--- config.mk ---
export PLATFORM = asap7
export DESIGN_NAME = ara_perf_window_cnt
export DESIGN_NICKNAME = d
export VERILOG_FILES = /design/src/rtl/ara_perf_window_cnt.sv
export SDC_FILE = /design/constraint.sdc
export NUM_CORES = 1
export LEC_CHECK = 0
export BUFFER_PORTS_ARGS = -buffer_cell BUFx2_ASAP7_75t_R
export CAP_MARGIN = 10
export CORE_MARGIN = 2
export CORE_UTILIZATION = 40
export CORNER = BC
export DETAILED_ROUTE_END_ITERATION = 10
export PLACE_DENSITY = 0.68
export SLEW_MARGIN = 40
export SYNTH_ARGS = -nofsm -noshare
export SYNTH_HDL_FRONTEND = slang
export SYNTH_SLANG_ARGS = --single-unit
--- constraint.sdc ---
# times in ps, capacitances in fF
create_clock -name clk_i -period 270 [get_ports clk_i]
set_input_delay 54 -clock clk_i [delete_from_list [all_inputs] [get_ports clk_i]]
set_output_delay 54 -clock clk_i [all_outputs]
set_load 2 [all_outputs]
--- src/rtl/ara_perf_window_cnt.sv ---
// Windowed performance counters for the vector unit: cycle and event counting, snapshots, overflow.
// Build option ARA_PERF_CNT_SATURATE_EN: counters hold at all-ones instead of wrapping.
module ara_perf_window_cnt #(
    parameter int unsigned NrEvents = 3,
    parameter int unsigned CntWidth = 64
) (
    input  logic                               clk_i,
    input  logic                               rst_ni,
    input  logic                               sw_en_i,
    input  logic                               start_i,
    input  logic                               idle_i,
    input  logic                               clear_i,
    input  logic [NrEvents-1:0]                event_i,
    output logic                               counting_o,
    output logic [CntWidth-1:0]                cycles_o,
    output logic [NrEvents-1:0][CntWidth-1:0]  evt_cnt_o,
    output logic [CntWidth-1:0]                snap_cycles_o,
    output logic [NrEvents-1:0][CntWidth-1:0]  snap_evt_o,
    output logic                               snap_valid_o,
    output logic [NrEvents:0]                  ovf_o
);

    localparam logic [1:0] StIdle  = 2'd0;
    localparam logic [1:0] StRun   = 2'd1;
    localparam logic [1:0] StDrain = 2'd2;

    localparam logic [CntWidth-1:0] CntMax = '1;
    localparam logic [CntWidth-1:0] CntOne = {{(CntWidth-1){1'b0}}, 1'b1};

    logic [1:0]                         state_q, state_d;
    logic [CntWidth-1:0]                cyc_q, cyc_d;
    logic [NrEvents-1:0][CntWidth-1:0]  evt_q, evt_d;
    logic [CntWidth-1:0]                snap_cyc_q;
    logic [NrEvents-1:0][CntWidth-1:0]  snap_evt_q;
    logic                               pending_q, pending_d;
    logic                               snap_valid_q;
    logic [NrEvents:0]                  ovf_q, ovf_d;
    logic                               counting;
    logic                               snap_fire;

    function automatic logic [CntWidth-1:0] bump(input logic [CntWidth-1:0] v);
`ifdef ARA_PERF_CNT_SATURATE_EN
        return (v == CntMax) ? v : v + CntOne;
`else
        return v + CntOne;
`endif
    endfunction

    assign counting  = (state_q != StIdle);
    // A start in the same cycle keeps the window pending and blocks the snapshot.
    assign snap_fire = pending_q & idle_i & ~start_i;
    assign pending_d = start_i | (pending_q & ~snap_fire);

    always_comb begin
        state_d = state_q;
        unique case (state_q)
            StIdle: begin
                if (sw_en_i && start_i) state_d = StRun;
            end
            StRun: begin
                if (!sw_en_i) state_d = idle_i ? StIdle : StDrain;
            end
            StDrain: begin
                if (sw_en_i)     state_d = StRun;
                else if (idle_i) state_d = StIdle;
            end
            default: state_d = StIdle;
        endcase
    end

    always_comb begin
        cyc_d = cyc_q;
        evt_d = evt_q;
        ovf_d = ovf_q;
        if (clear_i) begin
            cyc_d = '0;
            evt_d = '0;
            ovf_d = '0;
        end else if (counting) begin
            if (cyc_q == CntMax) ovf_d[0] = 1'b1;
            cyc_d = bump(cyc_q);
            for (int unsigned i = 0; i < NrEvents; i++) begin
                if (event_i[i]) begin
                    if (evt_q[i] == CntMax) ovf_d[i+1] = 1'b1;
                    evt_d[i] = bump(evt_q[i]);
                end
            end
        end
    end

    always_ff @(posedge clk_i) begin
        if (!rst_ni) begin
            state_q      <= StIdle;
            cyc_q        <= '0;
            evt_q        <= '0;
            snap_cyc_q   <= '0;
            snap_evt_q   <= '0;
            pending_q    <= 1'b0;
            snap_valid_q <= 1'b0;
            ovf_q        <= '0;
        end else begin
            state_q      <= state_d;
            cyc_q        <= cyc_d;
            evt_q        <= evt_d;
            pending_q    <= pending_d;
            snap_valid_q <= snap_fire;
            ovf_q        <= ovf_d;
            if (snap_fire) begin
                snap_cyc_q <= cyc_q;
                snap_evt_q <= evt_q;
            end
        end
    end

    assign counting_o    = counting;
    assign cycles_o      = cyc_q;
    assign evt_cnt_o     = evt_q;
    assign snap_cycles_o = snap_cyc_q;
    assign snap_evt_o    = snap_evt_q;
    assign snap_valid_o  = snap_valid_q;
    assign ovf_o         = ovf_q;

endmodule

**Yosys cells after proc, flatten, opt, wreduce, memory -nomap -nowiden**

Index checks and enable logic that the tools add are counted.

- $add $sub $neg: 4
- Bitwise gates (word level): 7
- Reduce and logical (&&, ||, !) cells: 12
- Equal/unequal tests: 9
- Muxes and demuxes: 6

Operators by type and width:

| kind | count |
|---|---|
| 64-bit by 1-bit adder with 64-bit output (second input constant) | 4 |
| 64-bit == test (second input constant) | 4 |
| 3-bit AND reduction | 4 |
| 2-bit 2-to-1 mux | 5 |
| 2-bit AND reduction | 4 |
| 2-bit one-hot mux with 3 select lines | 1 |
| 2-bit != test (second input constant) | 2 |
| 1-bit bitwise AND | 3 |
| 3-bit != test (second input constant) | 1 |
| 1-bit NOT | 3 |
| 2-bit by 1-bit == test with 1-bit output (second input constant) | 1 |
| 2-bit == test (second input constant) | 1 |
| 2-bit zero test | 1 |
| 2-bit nonzero test | 1 |
| 2-bit OR reduction | 1 |
| 1-bit logical AND | 1 |
| 1-bit OR | 1 |

- Bits of input ports: 9
- Register bits after elaboration: 520
- Word-level logic and storage cells: 53

**Longest topological paths before layout**

Gate-level depths: netlist of run 1.

- Word-level depth: 5
- Gate-level depth with buffers: 8
- Mapped depth without buffers: 6

**Worst setup path before layout of run 1**

No wires, ideal clock.

- Path type: register to register
- From: register cyc_q[2], in the netlist cycles_o[2]
- To: register cyc_q[46], in the netlist cycles_o[46]
- Clock period less this slack: 239.4 ps
- Library setup time: 10.1 ps
- Cell stages (with the launch flop): 8
- Arrival: 229.3 ps
- Setup slack: 30.6 ps
- Path through: DFFHQNx1 OR5x1 BUFx3 OR4x1 OR5x1 BUFx3 OR4x1 OA211x2

- Word-level cells in the longest chain between the ends: 1

Ends and longest elaborated chain:

| item | RTL line | RTL |
|---|---|---|
| start: declaration | 31 | `logic [CntWidth-1:0] cyc_q, cyc_d;` |
| start signal: assignment | 103 | `cyc_q <= cyc_d;` |
| 64-bit by 1-bit adder with 64-bit output | 45 | `return v + CntOne;` |

Every way passes these cells.
A chain may end at the register's enable or synchronous reset.

**Final worst setup path of run 1**

- From: register state_q[0]
- To: register evt_q (netlist bit evt_cnt_o[157])

- Word-level cells in the longest chain between the ends: 2

Ends and longest elaborated chain:

| item | RTL line | RTL |
|---|---|---|
| start: declaration | 30 | `logic [1:0] state_q, state_d;` |
| start signal: assignment | 93 | `state_q <= StIdle;` |
| start signal: assignment | 102 | `state_q <= state_d;` |
| 2-bit nonzero test | 49 | `assign counting = (state_q != StIdle);` |
| 2-bit AND reduction (no source line) | - |  |
| end signal: assignment | 104 | `evt_q <= evt_d;` |
| end: declaration | 32 | `logic [NrEvents-1:0][CntWidth-1:0] evt_q, evt_d;` |

Every way passes these cells.

==> results of run 1 <==
[power by group through the flow]
| stage | combinational [mW] | clock [mW] | sequential, mW |
|---|---|---|---|
| after CTS | 0.384 | 2.25 | 3.03 |
| final | 0.383 | 2.22 | 3.02 |
| after floorplan | 0.273 | 0 | 3.12 |
| after global placement | 0.376 | 0 | 3.12 |
| after global routing | 0.404 | 2.33 | 3.02 |
| after detailed placement | 0.377 | 0 | 3.12 |
[per-layer routing]
metal / vias up / GRT usage, %
M1: 11130 / -
M2: 15510 / 22.57
M3: 1960 / 19.35
M4: 387 / 3.997
M5: 2 / 2.031
M6: 0 / 0
M7: - / 0
[cell usage in the layout, fill, tap and decap left out, drive strengths merged]
| cell | n |
|---|---|
| AND4 | 9 |
| OA31 | 10 |
| AO22 | 1 |
| AOI21 | 16 |
| OR3 | 219 |
| OAI21 | 66 |
| XNOR2 | 72 |
| CKINVDC | 1 |
| AOI221 | 3 |
| OR2 | 76 |
| AND3 | 119 |
| NAND3 | 3 |
| OA211 | 278 |
| INV | 554 |
| AND5 | 22 |
| NOR2 | 55 |
| OR5 | 60 |
| DFFHQN | 520 |
| OA21 | 31 |
| NOR3 | 41 |
| BUF | 676 |
| NAND2 | 285 |
| OR4 | 237 |
| AO21 | 40 |
| XOR2 | 1 |
| AND2 | 75 |
| AO31 | 8 |
| AOI211 | 14 |
[kinds of logic after synthesis]
family,after synthesis
AND/OR/NAND/NOR,1201
buffers and inverters,725
flip-flops,520
AO/OA/AOI/OAI,467
XOR/XNOR,73
[layout make-up]
type                       count  area (µm²)  area share, %
clock buffer                  38       10.66          2.492
clock inverter                10       1.123         0.2625
inverter                     545       23.84          5.573
multi-input combinational   1741       182.3          42.62
sequential                   520       151.6          35.45
tap                          281       8.194          1.916
timing repair buffer         638       49.99          11.69
[critical path: stages, from the launching register on]
cell	delay, ps
DFFHQNx1	45
AND2x4	20
BUFx4f	18
BUFx4f	19
OR5x1	38
BUFx6f	20
OR4x2	43
XNOR2x2	24
AND2x2	14
[worst paths after layout]
path                    end  depth (start not counted)  slack, ps
min reg2reg        ovf_o[0]                          1         37
min              state_q[1]                          4          7
max reg2reg  evt_cnt_o[157]                          8          7
max          evt_cnt_o[157]                          8          7
[state kept, by name (all words and copies together), names as in the netlist]
signal and cells:
snap_valid_o 1, pending_q 1, evt_cnt_o 192, snap_cycles_o 64
ovf_o 4, snap_evt_o 192, cycles_o 64, state_q 2
[timing repair]
action                     CTS  global route
hold endpoints to repair     5             1
resized for setup            3             5
pin swaps                    1             2
setup buffers                4             0
hold buffers                 6             1
setup endpoints to repair    1            11
[metrics by stage]
step / total power, mW / hold WS (ps) / worst slack (ps) / instance area (µm²) / std cells
5_1_grt: 5.750 / 0.8712 / 0.5190 / 427.7 / 3773
4_1_cts: 5.663 / 0.4246 / 2.697 / 427.1 / 3771
3_5_place_dp: 3.502 / 36.55 / 12.96 / 414.4 / 3713
3_3_place_gp: 3.501 / 36.49 / 14.61 / 414.4 / 3713
2_1_floorplan: 3.393 / 35.37 / 30.63 / 370.7 / 2986
6_report: 5.625 / 7.364 / 6.663 / 427.7 / 3773
==> results.md, run 1 <==
* Fmax at approximately 3800 MHz
* # setup viols final at 0
* Worst Setup Start Kind: register
* Total routed wirelength at ~10000 µm
* Worst slew pin tran at roughly 130 ps
* Max IR drop VDD at 5247 µV
* P_int at 4.304 mW
* Die X at 34.44 µm
* Num CTS Buffers at 28
* CP endpoint kind: register
* Ys async rst share at 0%
* Pwr dens at 13150 nW/µm²
* Grt total ovfl at 0
* Post-Synthesis Cells at ~3000
* Clock tree root driver cell: BUFx8
* Crit path kind: register to register
* Clock Latency Late Sink at 81 ps
* CP startpoint: state_q[0]
* Router iterations before antenna repair at 4
* Share of the synthesized area in the top cell type at 40.90%
* Total leakage power at approximately 280 nW
* Fin Setup TNS at 0 ps
* H-Tree Depth at 1
* Final ANT Viol Nets at 0
* # diodes at 0
* Area contributors post-synth: DFFHQNx1 (41%), OA211x2 (8.7%), NAND2x1 (6.7%), OR4x1 (6.5%), INVx1 (6.4%)
* M4 routed WL at ~1200 µm
* Die area at ~1200 µm²
* Filler cells at approximately 4600
* Layout cell share with drive strength beyond 1 at 35.62%
* Reg-to-Reg Start: state_q[0]
* NumNets Final at 3483
* Clk slew on worst S/H paths at ~16 ps
* Synth Flop Type: DFFHQNx1
* Seq pwr share at 53.8%
* Core area at a little over 900 µm²
* Fin. Hold Viols at 0
* Hold Crit Class: input pin to register
* RSZ-0062 raised after global routing: false
* Beginning of the worst hold path: idle_i
* Routability cong. at around 0.59
* Mapped cell area at around 370 µm²
* Wl on M2 at 3880 µm
* Vias in the first global route at 25640
* DR WL/cell at around 2.7 µm
* Adder-cell area share of the yosys netlist at 0%
* CP arrival at 332 ps
* Switching portion of total power at a little under a quarter
* Detail Route M3 WL at 4741 µm
* Yosys warns at 1
* Starting density of the core at 40.39%
* Largest net degree at the start of global routing at between 200 and 250
* Layout Utilization at a little under half
* Count of standard-cell rows at 112
* CP max FO at 18
* Most common cell in the netlist: INVx1
* Wire length of the first global-routing pass at roughly 15000 µm
* Maxcap violations at 0
* Compound-Gate Fraction of Synth Area at around 15%
* Post-synth top area cell: DFFHQNx1
* Synthesized flop and latch total at 520
* Final min period at about 260 ps
* Vias per cell at approximately 7.7
* Io pins at 527
* Distinct cells, synth at 31
* Largest family of logic cells by synthesized area: simple AND/OR/NAND/NOR gates
* Comb pwr share at under 10%
* Total GRT Usage at between 9 and 10%
* CTS tree: done
* Port-buffer cells at between 500 and 600
* Post-Syn Area per Cell at 0.1241 µm²
* Period Utilization, post-route at 97.53%
* CTS Buffer Depth at 3
* Synth cell count leaders: INVx1 (545), DFFHQNx1 (520), NAND2x1 (285), OA211x2 (278), OR4x1 (237)
* CTS sink count at between 500 and 600
* Die Y at between 30 and 40 µm
* Required time worst endpoint at roughly 340 ps
* Clock Power Share at around two fifths
* Simple-Gate Fraction of Synth Area at between 30 and 40%
* Final Skew at just under 10 ps
* Area grow syn2layout at 15.39%
* Synth Net Count at about 3000
* Max-slew headroom at around three fifths
* Final Max Slew Viols at 0
* Hpwl dp at 7848 µm
* XOR/XNOR Fraction of Synth Area at under 10%
* Vias at between 20000 and 30000
* Post-synthesis sequential area ratio at between 40 and 50%
* DRC errors left at 0
* Status: complete, no violations
* Switch Pwr at 1.320 mW
* Iter 0 DRT Violations at between 700 and 800
Power figures use the tool's default switching activity.
==> run 2: changes to the inputs <==
Settings changed: PLACE_DENSITY 0.68 to 0.63.
==> run 2 against run 1 <==
  * Flip-flop and latch count unchanged
  * Power up 1.2%
  * Core utilization hardly changed
  * Sequential share of layout area is essentially flat
  * Routed wire length increased by 2.7%
  * Clock skew increased by 0.66 ps
  * Global-route usage rose by 0.25 points
  * Combinational power fell by 1%
  * Register-to-register slack gained 9 ps
  * Largest power group unchanged
==> results.md, run 2 (synthesis gave the netlist of run 1 again) <==
* Pwr dens at 13310 nW/µm² (was 13150 nW/µm²)
* RSZ-0062 raised after global routing: false (unchanged)
* Commonest non-fill, non-tap cell in the layout: INVx1 (unchanged)
* DRC errors left at 0 (unchanged)
* H-Tree Depth at 1 (unchanged)
* CP max stage delay at 45 ps (about the same)
* Starting density of the core at 40.39% (unchanged)
* Routability cong. at 0.5996 (was 0.5923)
* Total routed wirelength at 10520 µm (was 10240 µm)
* Die Y at 34.44 µm (unchanged)
* Final Skew at 10.39 ps (was 9.737 ps)
* Final ANT Viol Nets at 0 (unchanged)
* Count of standard-cell rows at 112 (unchanged)
* FF-to-FF path depth at 6 (was 8)
* Grt total ovfl at 0 (unchanged)
* Hold path endpoint: evt_cnt_o[124] (was state_q[1])
* Fmax at 3927 MHz (was 3797 MHz)
* Layout Utilization at 46.59% (was 46.61%)
* DR WL/cell at 2.783 µm (was 2.715 µm)
* R2r endpoint: evt_cnt_o[58] (was evt_cnt_o[157])
* CTS sink count at 520 (unchanged)
* Vias at 29190 (was 28980)
* CP endpoint kind: output port (was register)
* Status: complete, no violations (unchanged)
* Family with the most delay on the worst path: flip-flops (was simple AND/OR/NAND/NOR gates)
* # diodes at 0 (unchanged)
* Dpl cell area at 414.8 µm² (was 414.4 µm²)
* Die X at 34.44 µm (unchanged)
* Hold Crit Class: input pin to register (unchanged)
* Final Max Slew Viols at 0 (unchanged)
* Crit path kind: register to output port (was register to register)
* Die area at 1186 µm² (unchanged)
* Largest net degree at the start of global routing at 77 (was 205)
* Required time worst endpoint at 216 ps (was 338 ps)
* Area grow syn2layout at 15.34% (was 15.39%)
* Vias per cell at 7.721 (was 7.682)
* Fin. Hold Viols at 0 (unchanged)
* Worst slew pin tran at 175.9 ps (was 126.6 ps)
* Beginning of the worst hold path: clear_i (was idle_i)
* Max IR drop VDD at 7769 µV (was 5247 µV)
* Iter 0 DRT Violations at 759 (was 754)
* Io pins at 527 (unchanged)
* CP arrival at 201 ps (was 332 ps)
* Clock Latency Late Sink at 79 ps (was 81 ps)
* Worst-path cell chain: AND2x6, INVx2, BUFx2 (was AND2x4, BUFx4f, BUFx4f, OR5x1, BUFx6f, OR4x2, XNOR2x2, AND2x2)
* Hold depth at 3 (was 4)
* Most frequent cells in the layout: INVx1 (544), BUFx2 (541), DFFHQNx1 (520) (was INVx1 (545), BUFx2 (533), DFFHQNx1 (520))
* CTS tree: done (unchanged)
* Hpwl dp at 8152 µm (was 7848 µm)
* Layout cell share with drive strength beyond 1 at 35.71% (was 35.62%)
* Clock tree root driver cell: BUFx8 (unchanged)
* Core area at 917.7 µm² (unchanged)
* Worst Setup Start Kind: register (unchanged)
* Max-slew headroom at 45.02% (was 60.44%)
* CTS Buffer Depth at 3 (unchanged)
* Post-route cell area at 427.6 µm² (was 427.7 µm²)
* CP max FO at 18 (unchanged)
* Clk slew on worst S/H paths at 15 ps (was 16 ps)
* Wire length of the first global-routing pass at 15480 µm (was 15170 µm)
* R2R Setup Slk at 16 ps (was 7 ps)
* Total GRT Usage at 10.08% (was 9.831%)
* Port-buffer cells at 526 (unchanged)
* Hold slack at 3.619 ps (was 7.364 ps)
* NumNets Final at 3488 (was 3483)
* Period Utilization, post-route at 94.31% (was 97.53%)
* Vias in the first global route at 25540 (was 25640)
* Total leakage power at 280.8 nW (was 280.9 nW)
* Final min period at 254.6 ps (was 263.3 ps)
* WP buf/inv at 2 (was 3)
* Router iterations before antenna repair at 4 (unchanged)
* Reg-to-Reg Start: state_q[1] (was state_q[0])
* Maxcap violations at 0 (unchanged)
* Num CTS Buffers at 28 (unchanged)
* Power Total at 5.690 mW (was 5.625 mW)
* Fin Setup TNS at 0 ps (unchanged)
* # setup viols final at 0 (unchanged)
* Slowest CP cell: DFFHQNx1 (unchanged)
-- run 2: cell count changes in the layout (fill, tap and decap cells not counted), sizes merged --
cell     delta
BUF        +12
INV         -3
CKINVDC     -1
-- run 2: metal layers --
layer	vias to the layer above	wire (µm)	global-route usage [%]	share of wire [%]
M4	354	1174	3.673	11
M7	-	0	0	0
M2	15710	4057	23.38	39
M1	11140	-	-	-
M5	2	352	1.886	3.3
M6	0	0	0	0
M3	1982	4940	20.14	47
-- run 2: what timing repair did --
action                                  4_1_cts  5_1_grt
pin swaps                                     0        0
cloned                                        0        0
resized for setup                             2        1
hold endpoints to repair                      4        1
endpoints found under the setup margin        1        1
setup buffers                                 0        0
hold buffers                                  6        1
-- run 2: worst max-delay path by stage --
stage / slack [ps] / start / end / cells past startpoint
floorplan: 31 / cycles_o[2] / cycles_o[46] / 7
global placement: 10 / state_q[1] / evt_cnt_o[58] / 6
detailed placement: 10 / state_q[1] / evt_cnt_o[58] / 6
CTS: 6 / state_q[0] / counting_o / 3
global route: 3 / state_q[0] / counting_o / 3
finish: 15 / state_q[0] / counting_o / 3
-- run 2: area by class of cell --
class | count | area, µm²
fillers | 4738 | 490.2
clock inverters | 6 | 0.5832
multi-input cells | 1741 | 182.2
well taps | 281 | 8.194
clock buffers | 45 | 11.53
flip-flops and latches | 520 | 151.6
inverters | 545 | 23.85
repair buffers | 643 | 49.62
-- run 2: power by group --
group / switching (mW) / leakage, nW / internal [mW]
sequential: 0.0431 / 85.6 / 2.98
combinational: 0.204 / 183 / 0.175
clock: 1.07 / 11.8 / 1.21
-- run 2: per-stage QoR --
step	setup WS, ps	instances
final	15.37	3781
after global routing	2.575	3781
after CTS	5.503	3780
after detailed placement	9.821	3723
after global placement	9.866	3723
after floorplan	30.63	2986
-- run 2: worst min-delay path: stages --
cell,delay (ps)
BUFx2,15
OR3x1,16
OAI21x1,7
==> run 3: changes to the inputs <==
Settings changed: CORE_UTILIZATION 40 to 57, PLACE_DENSITY 0.63 to 0.83.
==> run 3 against run 2 <==
  * Via count up 2.2%
  * Critical endpoint is now cycles_o[38]
  * Die area down 27%
  * First-iteration DRC count is 18% higher
  * Clock skew rose by 0.091 ps
==> results.md, run 3 (synthesis gave the netlist of run 1 again) <==
* Layout Utilization at 66.38% (was 46.59%)
* R2R Setup Slk at 11 ps (was 16 ps)
* Die Y at 29.50 µm (was 34.44 µm)
* Final ANT Viol Nets at 0 (unchanged)
* Filler cells at 3065 (was 4738)
* Worst Setup Start Kind: register (unchanged)
* Vias per cell at 8.045 (was 7.721)
* CTS tree: done (unchanged)
* Crit path kind: register to register (was register to output port)
* Wire length of the first global-routing pass at 14920 µm (was 15480 µm)
* Num CTS Buffers at 26 (was 28)
* Total leakage power at 277.7 nW (was 280.8 nW)
* NumNets Final at 3466 (was 3488)
* Die area at 870.3 µm² (was 1186 µm²)
* M4 Resource Use GR at 4.941% (was 3.673%)
* RSZ-0062 raised after global routing: false (unchanged)
* Required time worst endpoint at 329 ps (was 216 ps)
* Largest net degree at the start of global routing at 126 (was 77)
* Comb pwr share at 6.8% (was 6.7%)
* CTS Buffer Depth at 3 (unchanged)
* Total GRT Usage at 13.01% (was 10.08%)
* Vias in the first global route at 26800 (was 25540)
* Fin Setup TNS at 0 ps (unchanged)
* Hpwl dp at 7728 µm (was 8152 µm)
* Routability cong. at 0.6269 (was 0.5996)
* Commonest non-fill, non-tap cell in the layout: INVx1 (unchanged)
* Final min period at 259.2 ps (was 254.6 ps)
* Power Total at 5.548 mW (was 5.690 mW)
* Area grow syn2layout at 14.36% (was 15.34%)
* DRC errors left at 0 (unchanged)
* CP endpoint kind: register (was output port)
* # diodes at 0 (unchanged)
* CP arrival at 318 ps (was 201 ps)
* Starting density of the core at 58.04% (was 40.39%)
* Hold Crit Class: input pin to register (unchanged)
* # setup viols final at 0 (unchanged)
* Clock Latency Late Sink at 78 ps (was 79 ps)
* Final Skew at 10.49 ps (was 10.39 ps)
* Max-slew headroom at 47.28% (was 45.02%)
* Router iterations before antenna repair at 4 (unchanged)
* Port-buffer cells at 526 (unchanged)
* Fin. Hold Viols at 0 (unchanged)
* CP max FO at 10 (was 18)
* Vias at 29850 (was 29190)
* Period Utilization, post-route at 95.98% (was 94.31%)
* Fmax at 3859 MHz (was 3927 MHz)
* Most frequent cells in the layout: INVx1 (544), BUFx2 (532), DFFHQNx1 (520) (was INVx1 (544), BUFx2 (541), DFFHQNx1 (520))
* Die X at 29.50 µm (was 34.44 µm)
* Final Max Slew Viols at 0 (unchanged)
* Maxcap violations at 0 (unchanged)
* Routing usage on M2 at 28.43% (was 23.38%)
* Busiest grt layer: M2 (unchanged)
* Grt total ovfl at 0 (unchanged)
* Core area at 638.6 µm² (was 917.7 µm²)
* Worst slew pin tran at 168.7 ps (was 175.9 ps)
* H-Tree Depth at 1 (unchanged)
* Clock Power Share at 38.7% (was 40.2%)
* Pwr dens at 13090 nW/µm² (was 13310 nW/µm²)
* Status: complete, no violations (unchanged)
* M3 Resource Use GR at 27.08% (was 20.14%)
* Clock tree root driver cell: BUFx8 (unchanged)
* Layout cell share with drive strength beyond 1 at 35.29% (was 35.71%)
* Max IR drop VDD at 7710 µV (was 7769 µV)
* CTS sink count at 520 (unchanged)
* Switch Pwr at 1.304 mW (was 1.319 mW)
* Clk slew on worst S/H paths at 16 ps (was 15 ps)
* Iter 0 DRT Violations at 894 (was 759)
* DR WL/cell at 2.684 µm (was 2.783 µm)
* Count of standard-cell rows at 93 (was 112)
* Total routed wirelength at 9957 µm (was 10520 µm)
* Io pins at 527 (unchanged)
* Switching portion of total power at 23.50% (was 23.18%)
* P_int at 4.244 mW (was 4.371 mW)
* Seq pwr share at 54.5% (was 53.2%)
[run 3: cell types whose count changed in the layout (fill, tap and decap cells not counted), moves of 2 or more]
cell	previous run	this run
BUFx16f	26	24
BUFx2	541	532
BUFx3	91	68
BUFx6f	19	24
INVx3	2	7
INVx5	2	5
INVx6	2	0
[run 3: area by class of cell]
| type | instances | area [µm²] | share of cell area [%] |
|---|---|---|---|
| Clock inverter | 13 | 1.341 | 0.3164 |
| Inverter | 545 | 23.85 | 5.626 |
| Timing Repair Buffer | 623 | 48.19 | 11.37 |
| Multi-Input combinational cell | 1741 | 182.1 | 42.95 |
| Clock buffer | 35 | 10.06 | 2.373 |
| Tap cell | 233 | 6.794 | 1.603 |
| Sequential cell | 520 | 151.6 | 35.77 |
[run 3: final timing paths]
path	startpoint	depth (start not counted)	endpoint
hold / removal	clear_i	3	evt_cnt_o[58]
hold reg to reg	ovf_o[0]	1	ovf_o[0]
setup reg to reg	state_q[1]	8	cycles_o[38]
setup / recovery	state_q[1]	8	cycles_o[38]
[run 3: what timing repair did]
action                     CTS  global route
hold endpoints to repair     4             0
resized for setup            2             0
hold buffers                 5             0
setup endpoints to repair    1             1
setup buffers                1             3
[run 3: power by group through the flow]
stage,combinational (mW),clock (mW),sequential [mW]
after floorplan,0.273,0,3.12
after global routing,0.395,2.23,3.02
after global placement,0.369,0,3.12
final,0.377,2.15,3.02
after detailed placement,0.373,0,3.13
after CTS,0.377,2.15,3.03
[run 3: stage by stage]
step | worst slack, ps | hold slack [ps] | std cells | instance area (µm²)
floorplan | 30.63 | 35.37 | 2986 | 370.7
global placement | 16.55 | 36.68 | 3653 | 411.8
detailed placement | 14.36 | 36.69 | 3653 | 411.8
CTS | 0.6707 | 0.5063 | 3707 | 423.7
global route | 4.273 | 1.092 | 3710 | 423.9
finish | 10.85 | 3.892 | 3710 | 423.9
[run 3: layer usage]
metal | share of wire (%) | wire length (µm)
M4 | 15 | 1451
M7 | 0.010 | 1
M5 | 4.3 | 430
M6 | 0.040 | 4
M2 | 33 | 3270
M3 | 48 | 4799
[run 3: worst max-delay path, stage by stage, from the launching register on]
cell and delay, ps:
DFFHQNx1 40, AND2x2 21, BUFx6f 15, BUFx3 20, OR3x2 27, OR4x1 44, BUFx6f 26, OR4x1 31
AOI211x1 12
